File: src/rtl/bcd_stopwatch_pkg.sv
// Shared state encoding, BCD limits and the per-digit increment helper
// used by the stopwatch top level.
package bcd_stopwatch_pkg;

  typedef enum logic [1:0] {
    IDLE   = 2'd0,
    RUN    = 2'd1,
    PAUSED = 2'd2
  } sw_state_e;

  localparam logic [3:0] DIGIT_MAX    = 4'd9;
  localparam logic [3:0] SEC_TENS_MAX = 4'd5;

  typedef struct packed {
    logic       carry;
    logic [3:0] value;
  } digit_step_t;

  // Anything at or above the limit rolls to zero, so a corrupted digit heals on its next increment.
  function automatic digit_step_t digit_step(input logic [3:0] d,
                                             input logic [3:0] max,
                                             input logic       cin);
    digit_step_t r;
    r.carry = 1'b0;
    r.value = d;
    if (cin) begin
      if (d >= max) begin
        r.value = 4'd0;
        r.carry = 1'b1;
      end else begin
        r.value = d + 4'd1;
      end
    end else begin
      r.value = d;
    end
    return r;
  endfunction

endpackage

File: src/rtl/bcd_stopwatch_key_debounce.sv
// Raw active-low pushbutton to single-cycle press pulse: 2-FF synchronizer,
// consecutive-cycle debounce and registered falling-edge detect.
module key_debounce
  import bcd_stopwatch_pkg::*;
#(
  parameter int DEB_CYCLES = 1_000_000
) (
  input  logic clk,
  input  logic rst,
  input  logic key_n,
  output logic press
);

  localparam int CW = (DEB_CYCLES > 1) ? $clog2(DEB_CYCLES) : 1;
  localparam logic [CW-1:0] CNT_LAST = CW'(DEB_CYCLES - 1);

  logic          sync1_r;
  logic          sync2_r;
  logic          level_r;
  logic          level_d_r;
  logic          press_r;
  logic [CW-1:0] cnt_r;

  // Metastability synchronizer, idles at the released level.
  always_ff @(posedge clk or posedge rst) begin
    if (rst) begin
      sync1_r <= 1'b1;
      sync2_r <= 1'b1;
    end else begin
      sync1_r <= key_n;
      sync2_r <= sync1_r;
    end
  end

  // Level flips only after DEB_CYCLES straight cycles of disagreement.
  always_ff @(posedge clk or posedge rst) begin
    if (rst) begin
      cnt_r   <= {CW{1'b0}};
      level_r <= 1'b1;
    end else if (sync2_r != level_r) begin
      if (cnt_r == CNT_LAST) begin
        level_r <= sync2_r;
        cnt_r   <= {CW{1'b0}};
      end else begin
        cnt_r <= cnt_r + CW'(1);
      end
    end else begin
      cnt_r <= {CW{1'b0}};
    end
  end

  // Registered 1->0 detect; release produces nothing.
  always_ff @(posedge clk or posedge rst) begin
    if (rst) begin
      level_d_r <= 1'b1;
      press_r   <= 1'b0;
    end else begin
      level_d_r <= level_r;
      press_r   <= level_d_r & ~level_r;
    end
  end

  assign press = press_r;

endmodule

File: src/rtl/bcd_stopwatch.sv
// Four-digit BCD stopwatch (SS.cc, 00.00..59.99) with debounced start/stop
// and clear keys; the digits feed the seven-segment decoders directly.
module bcd_stopwatch
  import bcd_stopwatch_pkg::*;
#(
  parameter int CLK_HZ     = 50_000_000,
  parameter int TICK_HZ    = 100,
  parameter int DEB_CYCLES = 1_000_000
) (
  input  logic        CLOCK_50,
  input  logic        RESET,
  input  logic        KEY_START,
  input  logic        KEY_CLEAR,
  output logic [15:0] DIGITS,
  output logic        RUNNING,
  output logic        WRAP
);

  localparam int DIV = CLK_HZ / TICK_HZ;
  localparam int PW  = (DIV > 1) ? $clog2(DIV) : 1;
  localparam logic [PW-1:0] PRESC_LAST = PW'(DIV - 1);

  logic          start_press_s;
  logic          clear_press_s;
  sw_state_e     state_r;
  sw_state_e     state_next_s;
  logic [PW-1:0] presc_r;
  logic [PW-1:0] presc_next_s;
  logic          tick_s;
  logic [15:0]   digits_r;
  logic [15:0]   digits_next_s;
  logic          wrap_next_s;
  logic          wrap_r;
  logic          running_r;
  digit_step_t   cs_ones_s;
  digit_step_t   cs_tens_s;
  digit_step_t   s_ones_s;
  digit_step_t   s_tens_s;

  key_debounce #(.DEB_CYCLES(DEB_CYCLES)) u_key_start (
    .clk   (CLOCK_50),
    .rst   (RESET),
    .key_n (KEY_START),
    .press (start_press_s)
  );

  key_debounce #(.DEB_CYCLES(DEB_CYCLES)) u_key_clear (
    .clk   (CLOCK_50),
    .rst   (RESET),
    .key_n (KEY_CLEAR),
    .press (clear_press_s)
  );

  // Run/pause/idle sequencing; clear dominates a simultaneous start.
  always_comb begin
    state_next_s = state_r;
    if (clear_press_s) begin
      state_next_s = IDLE;
    end else if (start_press_s) begin
      case (state_r)
        IDLE:    state_next_s = RUN;
        RUN:     state_next_s = PAUSED;
        PAUSED:  state_next_s = RUN;
        default: state_next_s = IDLE;
      endcase
    end else begin
      case (state_r)
        IDLE, RUN, PAUSED: state_next_s = state_r;
        default:           state_next_s = IDLE;
      endcase
    end
  end

  // Prescaler: advances in RUN, freezes in PAUSED so a resumed fraction is kept.
  always_comb begin
    tick_s       = (state_r == RUN) && (presc_r >= PRESC_LAST) && !clear_press_s;
    presc_next_s = presc_r;
    if (clear_press_s) begin
      presc_next_s = {PW{1'b0}};
    end else begin
      case (state_r)
        RUN:     presc_next_s = tick_s ? {PW{1'b0}} : presc_r + PW'(1);
        PAUSED:  presc_next_s = presc_r;
        default: presc_next_s = {PW{1'b0}};
      endcase
    end
  end

  // Ripple-carry BCD cascade; the top-digit carry is exactly the 59.99 rollover.
  always_comb begin
    cs_ones_s = digit_step(digits_r[3:0],   DIGIT_MAX,    tick_s);
    cs_tens_s = digit_step(digits_r[7:4],   DIGIT_MAX,    cs_ones_s.carry);
    s_ones_s  = digit_step(digits_r[11:8],  DIGIT_MAX,    cs_tens_s.carry);
    s_tens_s  = digit_step(digits_r[15:12], SEC_TENS_MAX, s_ones_s.carry);
    digits_next_s = digits_r;
    wrap_next_s   = 1'b0;
    if (clear_press_s) begin
      digits_next_s = 16'h0000;
      wrap_next_s   = 1'b0;
    end else begin
      digits_next_s = {s_tens_s.value, s_ones_s.value, cs_tens_s.value, cs_ones_s.value};
      wrap_next_s   = s_tens_s.carry;
    end
  end

  // State, count and registered outputs.
  always_ff @(posedge CLOCK_50 or posedge RESET) begin
    if (RESET) begin
      state_r   <= IDLE;
      presc_r   <= {PW{1'b0}};
      digits_r  <= 16'h0000;
      wrap_r    <= 1'b0;
      running_r <= 1'b0;
    end else begin
      state_r   <= state_next_s;
      presc_r   <= presc_next_s;
      digits_r  <= digits_next_s;
      wrap_r    <= wrap_next_s;
      running_r <= (state_next_s == RUN);
    end
  end

  assign DIGITS  = digits_r;
  assign RUNNING = running_r;
  assign WRAP    = wrap_r;

endmodule
File: config.mk
export PLATFORM = ihp-sg13g2
export DESIGN_NAME = bcd_stopwatch
export DESIGN_NICKNAME = d
export VERILOG_FILES = /design/src/rtl/bcd_stopwatch_pkg.sv /design/src/rtl/bcd_stopwatch_key_debounce.sv /design/src/rtl/bcd_stopwatch.sv
export SDC_FILE = /design/constraint.sdc
export NUM_CORES = 1
export LEC_CHECK = 0
export ABC_AREA = 1
export BUFFER_PORTS_ARGS = -buffer_cell sg13g2_buf_2
export CAP_MARGIN = 20
export CORE_MARGIN = 30
export CORE_UTILIZATION = 60
export DETAILED_ROUTE_END_ITERATION = 16
export PLACE_DENSITY = 0.84
export REMOVE_ABC_BUFFERS = 1
export SETUP_SLACK_MARGIN = 0.4
export SLEW_MARGIN = 30
export SYNTH_ARGS = -nofsm -noshare
export SYNTH_HDL_FRONTEND = slang
export SYNTH_HIERARCHICAL = 1
export SYNTH_SLANG_ARGS = --single-unit
File: constraint.sdc
create_clock -name CLOCK_50 -period 2.15 [get_ports CLOCK_50]
set_input_delay 0.43 -clock CLOCK_50 [delete_from_list [all_inputs] [get_ports CLOCK_50]]
set_output_delay 0.43 -clock CLOCK_50 [all_outputs]
set_load 0.05 [all_outputs]
==> Word level (Yosys, flattened, before mapping) <==
Index checks and enable logic that the tools add are counted.
W data, S select, Z words.
{ "op_classes": {"n_mul": 0, "eq_ne": 8, "bitwise": 4, "div": 0, "reduce_logical": 12, "n_addsub": 7, "mux": 29, "n_shift": 0, "n_lt_le_gt_ge": 5} }
{ "ops": {"columns": ["op", "count"], "rows": [
  ["$mux W20", 4],
  ["$add A20 B1 Y20 const B", 2],
  ["$eq A20 B20 Y1 const B", 2],
  ["$mux W19", 2],
  ["$pmux W19 S2", 1],
  ["$mux W4", 8],
  ["$add A19 B1 Y19 const B", 1],
  ["$ge A19 B19 Y1 const B", 1],
  ["$add A4 B1 Y4 const B", 4],
  ["$mux W16", 1],
  ["$ge A4 B4 Y1 const B", 3],
  ["$mux W1", 9],
  ["$reduce_bool A2 Y1", 4],
  ["$mux W2", 3],
  ["$eq A2 B1 Y1 const B", 2],
  ["$ge A4 B3 Y1 const B", 1],
  ["$pmux W2 S2", 1],
  ["$reduce_and A2 Y1", 2],
  ["$reduce_or A3 Y1", 1],
  ["$and A1 B1 Y1", 2],
  ["$eq A2 B2 Y1 const B", 1],
  ["$logic_and A1 B1 Y1", 2],
  ["$logic_not A2 Y1", 1],
  ["$ne A1 B1 Y1", 2],
  ["4 further kinds", 5]
]} }
{ "word_totals": {"input_bits": 4, "ramBits": 0, "output_inout_bits": 18, "wordCells": 85, "latch_bits": 0, "romBits": 0, "ff_bits": 89, "mem_count": 0} }

==> Logic depth before layout (Yosys ltp) <==
Gate-level depths: netlist (run 1).
{ "logic_depth": {"ltp_word": 8, "ltp_mapped": 15, "mapped_depth_nobuf": 13} }

==> Cells and area by module <==
The synthesis (run 1) kept the hierarchy.
{ "by_module_without_submodules": {"columns": ["module", "instances", "cells_each", "seq_area_each_um2", "area_per_inst_um2"], "rows": [
  ["key_debounce", 2, 117, 1224.7, 1990.4],
  ["bcd_stopwatch", 1, 240, 1812.6, 3547.2]
]} }

==> Least setup slack after synthesis (run 1) <==
OpenSTA, ideal clock, no wires.
{ "synth_timing": {"path_type": "reg-to-reg", "from": "reg u_key_clear.cnt_r[2]", "to": "reg u_key_clear.cnt_r[18]", "period_less_slack_ns": 1.562, "required_time_ns": 2.032, "setup_slack_ns": 0.588, "setup_time_ns": 0.118, "path_stages_with_launch": 12, "t_arrival_ns": 1.444, "n_path_buf": 0, "cell_sequence": "dfrbpq_1 -> inv_8 -> nor3_2 -> nand4_1 -> nor3_2 -> nand3_1 -> nor3_2 -> nand3_1 -> nor3_2 -> and2_1 -> nor2_1 -> nor2_2"} }
{ "synth_between": {"elab_chain_cells": 3, "word_cells_on_any_way": 4, "classes_between": "1 x add/sub; 1 x eq/ne; 2 x mux"} }
{ "synth_lines": {"columns": ["element", "line_no", "text"], "rows": [
  ["start, declared", "bcd_stopwatch_key_debounce.sv:22", "logic [CW-1:0] cnt_r;"],
  ["start signal, assigned", "bcd_stopwatch_key_debounce.sv:38", "cnt_r <= {CW{1'b0}};"],
  ["start signal, assigned", "bcd_stopwatch_key_debounce.sv:43", "cnt_r <= {CW{1'b0}};"],
  ["start signal, assigned", "bcd_stopwatch_key_debounce.sv:45", "cnt_r <= cnt_r + CW'(1);"],
  ["$add A20 B1 Y20 / $eq A20 B20 Y1 (equally long branches)", "bcd_stopwatch_key_debounce.sv:45, bcd_stopwatch_key_debounce.sv:41", null],
  ["$mux W20 *", "bcd_stopwatch_key_debounce.sv:41", "if (cnt_r == CNT_LAST) begin"],
  ["$mux W20 *", "bcd_stopwatch_key_debounce.sv:40", "end else if (sync2_r != level_r) begin"]
]} }
Every way passes the cells marked *; elsewhere a longest branch is shown, timed or not.
A chain may end at the register's enable or synchronous reset.

==> Final worst setup path (run 1) <==
{ "layout_timing": {"from": "reg u_key_start.cnt_r[0]", "to": "reg u_key_start.cnt_r[18]"} }
{ "layout_between": {"elab_chain_cells": 3, "word_cells_on_any_way": 4, "classes_between": "1 x add/sub; 1 x eq/ne; 2 x mux"} }
{ "layout_lines": {"columns": ["element", "line_no"], "rows": [
  ["start, declared", "bcd_stopwatch_key_debounce.sv:22"],
  ["start signal, assigned", "bcd_stopwatch_key_debounce.sv:38"],
  ["start signal, assigned", "bcd_stopwatch_key_debounce.sv:43"],
  ["start signal, assigned", "bcd_stopwatch_key_debounce.sv:45"],
  ["$add A20 B1 Y20 / $eq A20 B20 Y1 (equally long branches)", "bcd_stopwatch_key_debounce.sv:45, bcd_stopwatch_key_debounce.sv:41"],
  ["$mux W20 *", "bcd_stopwatch_key_debounce.sv:41"],
  ["$mux W20 *", "bcd_stopwatch_key_debounce.sv:40"]
]} }
Marked as above.

==> reports/qor_table.md, run 1 <==
| Item | Value |
|---|---|
| Run status | complete, but fails checks |
| Violations in the final reports | fanout limit |
| Combinational cell fraction of total power | 1.4% |
| Tightest hold margin | 0.191 ns |
| Summed instance area of the synthesized netlist | 7530 um^2 |
| Sequential cell fraction of total power | 68.4% |
| Crit path from | u_key_start/cnt_r[0] |
| Antenna-violating nets left | 0 |
| GR Util All Layers | 5.22% |
| Portion of total power attributed to the clock network | 30.2% |
| Layout Area Growth over Synthesis | 11.6% |
| Placer's final routability congestion estimate | 0.479 |
| Total placed instance area | 7810 um^2 |
| Die Width | 172 um |
| Antenna violations before repair | 0 |
| Clock latency on the worst-skew pair | 0.33 ns |
| Final cycle utilization of the critical path | 81.5% |
| Max Clock Skew | 0.00667 ns |
| Worst min-delay path category | reg2reg |
| Clock tree buffer depth | 2 |
| CTS Root Buffer Type | buf_4 |
| Endpoint of the lowest-slack register-to-register path | u_key_start/cnt_r[18] |
| Number of global-route vias before repair | 3,145 |
| Warnings from Yosys | 5 |
| Internal | 2.78 mW |
| Count of port buffers added during placement | 20 |
| Seq/Total Area, Yosys | 56.6% |
| Number of design rule violations left after detail routing | 0 |
| Die ar. | 29,600 um^2 |
| Detailed Place HPWL | 8210 um |
| Sw Ratio | 13.6% |
| CTS tree | done |
| Timing-limited maximum frequency | 571 MHz |
| Sinks on Clock Net | 87 |
| Via/cell ratio | 5.82 |
| Post-layout worst setup margin | 0.399 ns |
| Worst Hold Path Cells | 0 |
| Endpoints failing setup | 0 |
| Post-route non-filler standard cell count | 551 |
| Router iterations before antenna repair | 4 |
| Wirelength per Cell | 20.1 um |
| Final standard cell area without fillers | 8400 um^2 |
| Number of max-fanout violations in the final report | 1 |
| Worst stage delay on the critical path | 0.20 ns |
| Register-to-register setup slack | 0.40 ns |
| Switching component of the power | 0.439 mW |
| Layout Utilization | 68.8% |
| Number of failing hold endpoints at the final stage | 0 |
| Site Rows | 29 |
| Unrepaired setup endpoints after global routing | yes |
| FF+latch count, synth | 87 |
| Std-Cell Core Area | 12,200 um^2 |
| Largest cells by area after synthesis | dfrbpq_1, nor2_1, nand2_1, nor3_1, inv_1 |
| Top cell by count, worst path | nor3_2 |
| Required time at the worst-slack endpoint | 2.36 ns |
| Detailed Route WL | 11,100 um |
| Leading cell types by count after synthesis | dfrbpq_1, nor2_1, inv_1, nand2_1, nor3_1 |
| Worst-case headroom to the max-slew limit | 87.5% |
| Final Net Count | 548 |
| Clock period minus worst slack | 1.75 ns |
| Pin count of the biggest net entering global routing | 17 |
| Tap cell instance count | 0 |
| Synthesized netlist cell count | 474 |
| Startpoint type of the worst setup path | flip-flop |
| Critical-path top delay cell | dfrbpq_2 |
| Fraction of post-synthesis cell area in the top cell type by area | 56.6% |
| Leading cell type by number of instances after synthesis | dfrbpq_1 |
| PD cells | 383 nW/um^2 |
| Final antenna diode count | 0 |
| Worst-margin pin slew | 0.314 ns |
| Initial Util | 61.7% |
| Fraction of layout cells with a size suffix above 1 | 12.7% |
| Ordered list of cells on the worst path | nand2_2, nor3_2, nand4_1, nor3_2, nand3_1, nor3_2, nand3_1, nor3_2, and2_2, nor2_2, nor2_2 |
| Flip-flop cell with the highest count after synthesis | dfrbpq_1 |
| Power after layout | 3.22 mW |
| Worst slack at placement | 0.337 ns |
| Crit end category | flip-flop |
| Reg-to-reg startpoint | u_key_start/cnt_r[0] |
| Leakage power | 280 nW |
| Number of clock buffers inserted by TritonCTS | 17 |
| H-tree depth | 4 |
| Starting DRT DRC Count | 207 |
| Mean post-synth cell area | 15.9 um^2 |
| Max FO, Critical Path | 5 |
| Count of boundary I/O pins | 22 |
| Count of distinct cell types in the synthesized netlist | 26 |
| Critical path type | reg2reg |
| Count of hold buffers inserted by post-cts repair | 0 |
| Placed Cells | 508 |
| Max-capacitance violation count | 0 |
| Setup TNS | 0 ns |
| Sum of overflow across all layers after global routing | 0 |
| Setup crit end | u_key_start/cnt_r[18] |
| First-pass GRT wire length | 18,100 um |
| Crit path DAT | 1.96 ns |
| Clock transition at path regs | 0.03 ns |
| Worst voltage drop across the vdd grid | 2890 uV |
| Slew Limit Fails | 0 |
| Vias post-DR | 3,209 |
| Die Height | 172 um |
| Post-synth top area cell | dfrbpq_1 |
| Worst reg-to-reg path cell count | 11 |
[worst min path at each step]
stage / from / endpoint / slack (ns)
3_3_place_gp: u_key_start/sync1_r / u_key_start/sync2_r / 0.19
3_5_place_dp: u_key_start/sync1_r / u_key_start/sync2_r / 0.18
5_1_grt: KEY_CLEAR / u_key_clear/sync1_r / 0.17
6_report: u_key_start/sync1_r / u_key_start/sync2_r / 0.19
4_1_cts: KEY_CLEAR / u_key_clear/sync1_r / 0.18
2_1_floorplan: u_key_clear/sync1_r / u_key_clear/sync2_r / 0.18
[power groups by stage]
stage,Sequential [mW],Combinational [mW],Clock (mW)
detailed placement,2.22,0.0464,0
floorplan,2.22,0.0300,0
CTS,2.20,0.0465,0.991
global placement,2.22,0.0450,0
global route,2.20,0.0517,1.05
finish,2.20,0.0466,0.971
[routing by layer]
| metal | part of all wire, % | routed length, um | GRT usage (%) |
|---|---|---|---|
| Metal5 | 0 | 0 | 0 |
| Metal4 | 2.3 | 253 | 0 |
| Metal3 | 40 | 4440 | 7.79 |
| Metal2 | 58 | 6400 | 13.7 |
[area by class of cell]
class | count | area (um^2)
flip-flops and latches | 87 | 4270
clock buffers | 17 | 392
fillers | 574 | 3810
inverters | 67 | 392
clock inverters | 9 | 49.0
repair buffers | 56 | 443
multi-input cells | 314 | 2850
tie cells | 1 | 7.26
[sequential cells by signal, indices dropped and copies added (netlist names)]
register / flops
u_key_clear/cnt_r: 20
u_key_start/cnt_r: 20
presc_r: 19
DIGITS: 15
RUNNING: 1
WRAP: 1
state_r: 1
u_key_clear/level_d_r: 1
u_key_clear/level_r: 1
u_key_clear/press: 1
u_key_clear/sync1_r: 1
u_key_clear/sync2_r: 1
u_key_start/level_d_r: 1
u_key_start/level_r: 1
u_key_start/press: 1
u_key_start/sync1_r: 1
u_key_start/sync2_r: 1
[logic make-up after synthesis]
kind of cell              count (synthesis)  share of synthesized area (%)
AOI/OAI and AO/OA                        35                           4.22
DFF                                      87                           56.6
muxes                                     2                          0.482
xor gates and xnor gates                 19                           3.66
buffers and inverters                    72                           5.74
other                                     1                         0.0964
and+or+nand+nor                         258                           29.2
[worst max-delay path: cells and delay by family, from the launching register on]
kind          cells  cell delay (ns)
simple gates     11             1.42
flops             1             0.20
[layout by cell type, fill, tap and decap left out]
| master | instances |
|---|---|
| inv_2 | 1 |
| xor2_1 | 6 |
| nand3b_1 | 2 |
| nand2b_1 | 9 |
| and2_2 | 1 |
| buf_1 | 36 |
| and2_1 | 3 |
| xnor2_1 | 13 |
| dfrbpq_2 | 4 |
| inv_8 | 2 |
| nor2b_2 | 2 |
| nor2_2 | 5 |
| o21ai_1 | 20 |
| nand4_1 | 5 |
| tielo | 1 |
| buf_8 | 16 |
| nor4_1 | 3 |
| nor2_1 | 81 |
| a21oi_1 | 15 |
| nand2_2 | 8 |
| nand2_1 | 57 |
| nand3_1 | 32 |
| nor3_2 | 10 |
| nor2b_1 | 3 |
| dfrbpq_1 | 83 |
| buf_4 | 1 |
| nor3_1 | 37 |
| mux2_1 | 2 |
| buf_2 | 20 |
| inv_1 | 73 |
[timing repair]
item	in CTS	in global routing
pin swaps	5	18
setup buffers	4	13
resized for setup	0	8
setup endpoints to repair	6	10
Power figures use the tool's default switching activity.
==> inputs of run 2 (changes only) <==
--- a/config.mk
+++ b/config.mk
@@ -5,11 +5,11 @@
 export SDC_FILE = /design/constraint.sdc
 export NUM_CORES = 1
 export LEC_CHECK = 0
-export ABC_AREA = 1
+export ABC_AREA = 0
 export BUFFER_PORTS_ARGS = -buffer_cell sg13g2_buf_2
 export CAP_MARGIN = 20
 export CORE_MARGIN = 30
-export CORE_UTILIZATION = 60
+export CORE_UTILIZATION = 61
 export DETAILED_ROUTE_END_ITERATION = 16
 export PLACE_DENSITY = 0.84
 export REMOVE_ABC_BUFFERS = 1
==> constraint.sdc (replaced) <==
create_clock -name CLOCK_50 -period 1.8 [get_ports CLOCK_50]
set_input_delay 0.36 -clock CLOCK_50 [delete_from_list [all_inputs] [get_ports CLOCK_50]]
set_output_delay 0.36 -clock CLOCK_50 [all_outputs]
set_load 0.05 [all_outputs]
==> run 2 against run 1 <==
The run still ends with fanout limit unresolved. Fmax increased by 32%. Clock power increased by 20%. Synthesized area increased by 11%. Worst setup slack improved by 0.078 ns. Hold slack got worse by 0.061 ns. Design area increased by 9.3%. Synthesized cell count increased by 7.6%. Final cell count increased by 5.1%. Critical path type unchanged. Critical endpoint is now u_key_start/cnt_r[14]. Largest power group unchanged.
==> reports/qor_table.md, run 2 <==
| Item | Value |
|---|---|
| Slew Limit Fails | 0 |
| Count of port buffers added during placement | 20 |
| Combinational cell fraction of total power | 1.4% |
| Endpoints failing setup | 0 |
| Fraction of layout cells with a size suffix above 1 | 9.50% |
| Via/cell ratio | 6.74 |
| Worst voltage drop across the vdd grid | 5430 uV |
| Site Rows | 30 |
| First-pass GRT wire length | 21,800 um |
| Worst-margin pin slew | 0.430 ns |
| Number of max-fanout violations in the final report | 1 |
| Unrepaired setup endpoints after global routing | no |
| Max FO, Critical Path | 8 |
| Number of clock buffers inserted by TritonCTS | 17 |
| Setup TNS | 0 ns |
| Largest cells by area after synthesis | dfrbpq_1, o21ai_1, nor2_1, a21oi_1, nand4_1 |
| Wirelength per Cell | 23.2 um |
| Most frequent standard cell in the layout excluding fill and tap cells | dfrbpq_1 |
| Antenna-violating nets left | 0 |
| Die Width | 177 um |
| Clock transition at path regs | 0.04 ns |
| Post-synth top area cell | dfrbpq_1 |
| Max-capacitance violation count | 0 |
| Crit end category | flip-flop |
| Number of design rule violations left after detail routing | 0 |
| Tap cell instance count | 0 |
| Worst stage delay on the critical path | 0.30 ns |
| Leading cell type by number of instances after synthesis | dfrbpq_1 |
| Dominant delay contributor by cell family on the critical path | simple AND/OR/NAND/NOR gates |
| Clock latency on the worst-skew pair | 0.33 ns |
| Worst path bufs/invs | 2 |
| Internal | 3.32 mW |
| Antenna violations before repair | 0 |
| Run status | complete, but fails checks |
| Leading cell types by count after synthesis | dfrbpq_1, nor2_1, o21ai_1, inv_1 |
| Sw Ratio | 13.8% |
| Worst-case headroom to the max-slew limit | 82.9% |
| Sequential cell fraction of total power | 68.3% |
| Layout Utilization | 69.4% |
| Clock period minus worst slack | 1.32 ns |
| Vias post-DR | 3,905 |
| CTS tree | done |
| Number of cells on the critical path | 6 |
| Count of boundary I/O pins | 22 |
| H-tree depth | 4 |
| Sinks on Clock Net | 87 |
| Startpoint type of the worst setup path | flip-flop |
| Clock tree buffer depth | 2 |
| Ordered list of cells on the worst path | nand4_1, buf_2, or4_1, buf_1, or3_1, a21oi_1 |
| Count of hold buffers inserted by post-cts repair | 0 |
| Commonest cells after routing, fill and taps aside | dfrbpq_1, nor2_1, inv_1, o21ai_1, buf_1 |
| Placed Cells | 539 |
| Std-Cell Core Area | 13,200 um^2 |
| Synthesized netlist cell count | 510 |
| Die Height | 177 um |
| Initial Util | 63.3% |
| Final antenna diode count | 0 |
| CTS Root Buffer Type | buf_4 |
| Number of global-route vias before repair | 3,704 |
| Leakage power | 299 nW |
| Sum of overflow across all layers after global routing | 0 |
| Registers with the most flip-flops | u_key_clear/cnt_r x20, u_key_start/cnt_r x20, presc_r x19 |
| Tightest hold margin | 0.131 ns |
| Critical-path top delay cell | or4_1 |
| Count of distinct cell types in the synthesized netlist | 31 |
| Detailed Place HPWL | 9650 um |
| Power after layout | 3.86 mW |
| Mean post-synth cell area | 16.4 um^2 |
| PD cells | 420 nW/um^2 |
| Flip-flop cell with the highest count after synthesis | dfrbpq_1 |
| Number of failing hold endpoints at the final stage | 0 |
| Timing-limited maximum frequency | 756 MHz |
| Critical path type | reg2reg |
| Starting DRT DRC Count | 279 |
| Summed instance area of the synthesized netlist | 8370 um^2 |
| Detailed Route WL | 13,500 um |
| Router iterations before antenna repair | 5 |
| Required time at the worst-slack endpoint | 2.00 ns |
| Worst Hold Path Cells | 2 |
| Seq/Total Area, Yosys | 50.9% |
| Fraction of post-synthesis cell area in the top cell type by area | 50.9% |
| Max Clock Skew | 0.00487 ns |
| GR Util All Layers | 5.79% |
| Pin count of the biggest net entering global routing | 17 |
| Switching component of the power | 0.532 mW |
| Worst min-delay path category | in2reg |
| Crit path DAT | 1.52 ns |
| Portion of total power attributed to the clock network | 30.3% |
| Die ar. | 31,400 um^2 |
| Layout Area Growth over Synthesis | 9.69% |
| Placer's final routability congestion estimate | 0.515 |
| Final Net Count | 576 |
| Final cycle utilization of the critical path | 73.5% |
| FF+latch count, synth | 87 |
| Worst reg-to-reg path cell count | 6 |
| Post-route non-filler standard cell count | 579 |
| Warnings from Yosys | 5 |
| Violations in the final reports | fanout limit |
## run 2: cell types whose count changed after synthesis, moves of 9 or more
cell,previous run,this run
or3_1,0,17
inv_1,64,32
nor2b_1,3,12
nor3_1,39,16
nand2_1,57,29
o21ai_1,20,41
a21oi_1,15,29
nor2_1,82,50
nand4_1,5,24
buf_1,3,14
nor4_1,3,18
a21o_1,0,12
## run 2: worst reg2reg max path, stage by stage (launching register included)
cell and delay (ns):
dfrbpq_1 0.24, nand4_1 0.14, buf_2 0.12, or4_1 0.30, buf_1 0.16, or3_1 0.16, a21oi_1 0.08
## run 2: final timing paths
kind / startpoint / to / slack (ns)
hold / removal: KEY_START / u_key_start/sync1_r / 0.13
max in group asynchronous: RESET / u_key_start/cnt_r[4] / 1.01
setup reg to reg: u_key_start/cnt_r[0] / u_key_start/cnt_r[14] / 0.48
hold reg to reg: u_key_start/sync1_r / u_key_start/sync2_r / 0.19
setup / recovery: u_key_start/cnt_r[0] / u_key_start/cnt_r[14] / 0.48
min in group asynchronous: RESET / u_key_start/cnt_r[11] / 0.36
## run 2: what timing repair did
action | CTS | global route
setup buffers | 3 | 11
endpoints found under the setup margin | 24 | 35
pin swaps | 2 | 5
resized for setup | 3 | 9
## run 2: per-layer routing
layer | share of wire, % | GRT usage, % | vias up | routed length [um]
Metal1 | - | - | 2002 | -
Metal4 | 4.1 | 0 | 3 | 546
Metal2 | 55 | 15.7 | 1777 | 7400
Metal3 | 41 | 8.29 | 123 | 5490
Metal5 | 0.13 | 0 | - | 18
## run 2: logic make-up after synthesis
group,count (synthesis),share of synthesized area [%]
simple gates,245,27.9
other cells,1,0.0867
buf+inv,53,4.36
compound gates,91,10.8
xor+xnor,28,4.86
mux,5,1.08
flops,87,50.9
## run 2: layout make-up
class,instances,area (um^2)
Clock buffer,17,392
Clock inverter,9,49.0
Fill cell,602,4050
Inverter,32,174
Multi-Input combinational cell,369,3760
Sequential cell,87,4260
Tie cell,1,7.26
Timing Repair Buffer,64,532
## run 2: metrics by stage
stage	setup slack, ns	instance area (um^2)
2_1_floorplan	0.143	8180
5_1_grt	0.393	9180
6_report	0.476	9180
3_3_place_gp	0.378	8580
3_5_place_dp	0.306	8580
4_1_cts	0.401	9050
## run 2: power groups by stage
stage / logic (mW) / registers (mW) / clock network (mW)
final: 0.0543 / 2.63 / 1.17
after floorplan: 0.0349 / 2.66 / 0
after detailed placement: 0.0550 / 2.66 / 0
after CTS: 0.0554 / 2.63 / 1.19
after global routing: 0.0614 / 2.63 / 1.25
after global placement: 0.0540 / 2.66 / 0
==> inputs of run 3 (changes only) <==
--- a/config.mk
+++ b/config.mk
@@ -9,9 +9,9 @@
 export BUFFER_PORTS_ARGS = -buffer_cell sg13g2_buf_2
 export CAP_MARGIN = 20
 export CORE_MARGIN = 30
-export CORE_UTILIZATION = 61
+export CORE_UTILIZATION = 55
 export DETAILED_ROUTE_END_ITERATION = 16
-export PLACE_DENSITY = 0.84
+export PLACE_DENSITY = 0.8
 export REMOVE_ABC_BUFFERS = 1
 export SETUP_SLACK_MARGIN = 0.4
 export SLEW_MARGIN = 30
==> constraint.sdc (replaced) <==
create_clock -name CLOCK_50 -period 1.2 [get_ports CLOCK_50]
set_input_delay 0.24 -clock CLOCK_50 [delete_from_list [all_inputs] [get_ports CLOCK_50]]
set_output_delay 0.24 -clock CLOCK_50 [all_outputs]
set_load 0.05 [all_outputs]
==> run 3 against run 2 <==
The flow finishes with violations (fanout limit, setup timing). Sequential power increased by 50%. Clock skew increased by 0.0040 ns. Total power increased by 53%. Global-route usage increased by 1.1 points. Combinational power increased to 2.7 times the previous value. Worst setup slack got worse by 0.64 ns. Count of clock-buffer cells in the layout unchanged. Register-to-register slack got worse by 0.64 ns. Fmax decreased by 3.2%. Critical endpoint is now DIGITS[1]. Largest power group unchanged.
==> reports/qor_table.md, run 3 (same netlist as run 2, synthesis figures left out) <==
| Item | Value |
|---|---|
| Run status | complete, but fails checks |
| Violations in the final reports | fanout limit, setup timing |
| Crit path DAT | 1.57 ns |
| Sum of overflow across all layers after global routing | 0 |
| Post-layout worst setup margin | -0.168 ns |
| Sinks on Clock Net | 87 |
| Wire length on Metal4 | 1990 um |
| Clock tree buffer depth | 2 |
| Crit path from | presc_r[2] |
| Endpoints failing setup | 25 |
| Wirelength per Cell | 26.1 um |
| Number of global-route vias before repair | 4,468 |
| Crit end category | flip-flop |
| Fraction of layout cells with a size suffix above 1 | 28.2% |
| Leakage power | 321 nW |
| CTS Root Buffer Type | buf_4 |
| Unrepaired setup endpoints after global routing | yes |
| Worst-case headroom to the max-slew limit | 88.2% |
| Register-to-register setup slack | -0.17 ns |
| Startpoint type of the worst setup path | flip-flop |
| Most frequent standard cell in the layout excluding fill and tap cells | buf_1 |
| Starting DRT DRC Count | 337 |
| Clock period minus worst slack | 1.37 ns |
| Antenna-violating nets left | 0 |
| Max FO, Critical Path | 7 |
| Tightest hold margin | 0.196 ns |
| Timing-limited maximum frequency | 731 MHz |
| Router iterations before antenna repair | 5 |
| Final Net Count | 723 |
| Worst path bufs/invs | 3 |
| Detailed Route WL | 18,900 um |
| Placer's final routability congestion estimate | 0.494 |
| Final antenna diode count | 0 |
| PD cells | 509 nW/um^2 |
| Routed length on Metal2 | 10,100 um |
| Number of max-fanout violations in the final report | 1 |
| Count of boundary I/O pins | 22 |
| Die Height | 183 um |
| Registers with the most flip-flops | u_key_clear/cnt_r x20, u_key_start/cnt_r x20, presc_r x19 |
| Critical path type | reg2reg |
| Reg-to-reg startpoint | presc_r[2] |
| Clock transition at path regs | 0.04 ns |
| Slew Limit Fails | 0 |
| Layout Area Growth over Synthesis | 38.4% |
| Die Width | 183 um |
| Vias post-DR | 4,878 |
| Layout Utilization | 78.0% |
| Count of port buffers added during placement | 20 |
| Number of clock buffers inserted by TritonCTS | 17 |
| Antenna violations before repair | 0 |
| Worst voltage drop across the vdd grid | 9170 uV |
| GR Util All Layers | 6.88% |
| Worst reg-to-reg path cell count | 8 |
| Number of design rule violations left after detail routing | 0 |
| CTS tree | done |
| Commonest cells after routing, fill and taps aside | buf_1, buf_8, dfrbpq_1 |
| Ordered list of cells on the worst path | and4_1, a22oi_1, buf_4, buf_8, a221oi_1, buf_2, nor2b_2, o21ai_1 |
| Dominant delay contributor by cell family on the critical path | compound AO/OA/AOI/OAI gates |
| Max Clock Skew | 0.00888 ns |
| Worst stage delay on the critical path | 0.20 ns |
| Site Rows | 32 |
| Required time at the worst-slack endpoint | 1.41 ns |
| Clock latency on the worst-skew pair | 0.34 ns |
| Via/cell ratio | 6.72 |
| Routed Metal3 length | 6810 um |
| Final cycle utilization of the critical path | 114% |
| Pin count of the biggest net entering global routing | 17 |
| Worst-margin pin slew | 0.296 ns |
| Initial Util | 56.3% |
| Max-capacitance violation count | 0 |
| H-tree depth | 4 |
| First-pass GRT wire length | 27,800 um |
| Tap cell instance count | 0 |
| Die ar. | 33,600 um^2 |
| Number of failing hold endpoints at the final stage | 0 |
| Power after layout | 5.90 mW |
| Critical-path top delay cell | dfrbpq_2 |
| Std-Cell Core Area | 14,900 um^2 |
| Filler cell count in the final layout | 497 |
| Worst min-delay path category | in2async |
| Detailed Place HPWL | 10,500 um |
| Endpoint of the lowest-slack register-to-register path | DIGITS[1] |
==> run 3: cell count changes in the layout (fill, tap and decap cells not counted), sizes merged <==
cell,delta
dlygate4sd3,+2
buf,+145
==> run 3: timing repair <==
action / 4_1_cts / 5_1_grt
hold buffers: 2 / 0
setup buffers: 68 / 30
endpoints found under the hold margin: 2 / 0
pin swaps: 77 / 52
resized for setup: 146 / 67
setup endpoints to repair: 90 / 91
==> run 3: area by class of cell <==
cell class	count	area (um^2)	share of cell area, %
Sequential cell	87	4340	37.4
Clock inverter	9	49.0	0.423
Multi-Input combinational cell	369	4050	35.0
Timing Repair Buffer	211	2570	22.2
Inverter	32	176	1.52
Clock buffer	17	392	3.38
Tie cell	1	7.26	0.0626
==> run 3: power breakdown <==
| part | switching, mW | internal, mW | total [mW] |
|---|---|---|---|
| Combinational | 0.0862 | 0.0629 | 0.149 |
| Clock | 0.767 | 1.03 | 1.80 |
| Sequential | 0.00920 | 3.94 | 3.95 |
==> run 3: how the worst max path moves through the flow <==
stage | endpoint | slack, ns | cells after the start
final | DIGITS[1] | -0.17 | 8
after global routing | DIGITS[1] | -0.20 | 8
after CTS | DIGITS[2] | 0.004 | 8
after detailed placement | presc_r[5] | -0.04 | 7
after global placement | presc_r[5] | 0.02 | 7
after floorplan | presc_r[12] | -0.46 | 5
==> run 3: routing by layer <==
layer   track usage [%]  share of wire [%]
Metal2             19.1                 54
Metal3             9.27                 36
Metal4            0.343                 10
Metal5                0             0.0053
==> run 3: through the flow <==
stage          area (um^2)  setup TNS (ns)  setup slack (ns)  cells
2_1_floorplan         8180           -9.00            -0.457    489
4_1_cts              10900               0           0.00392    696
5_1_grt              11600           -3.37            -0.199    726
3_3_place_gp          9120               0            0.0200    600
6_report             11600           -1.38            -0.168    726
3_5_place_dp          9120         -0.0821           -0.0361    600
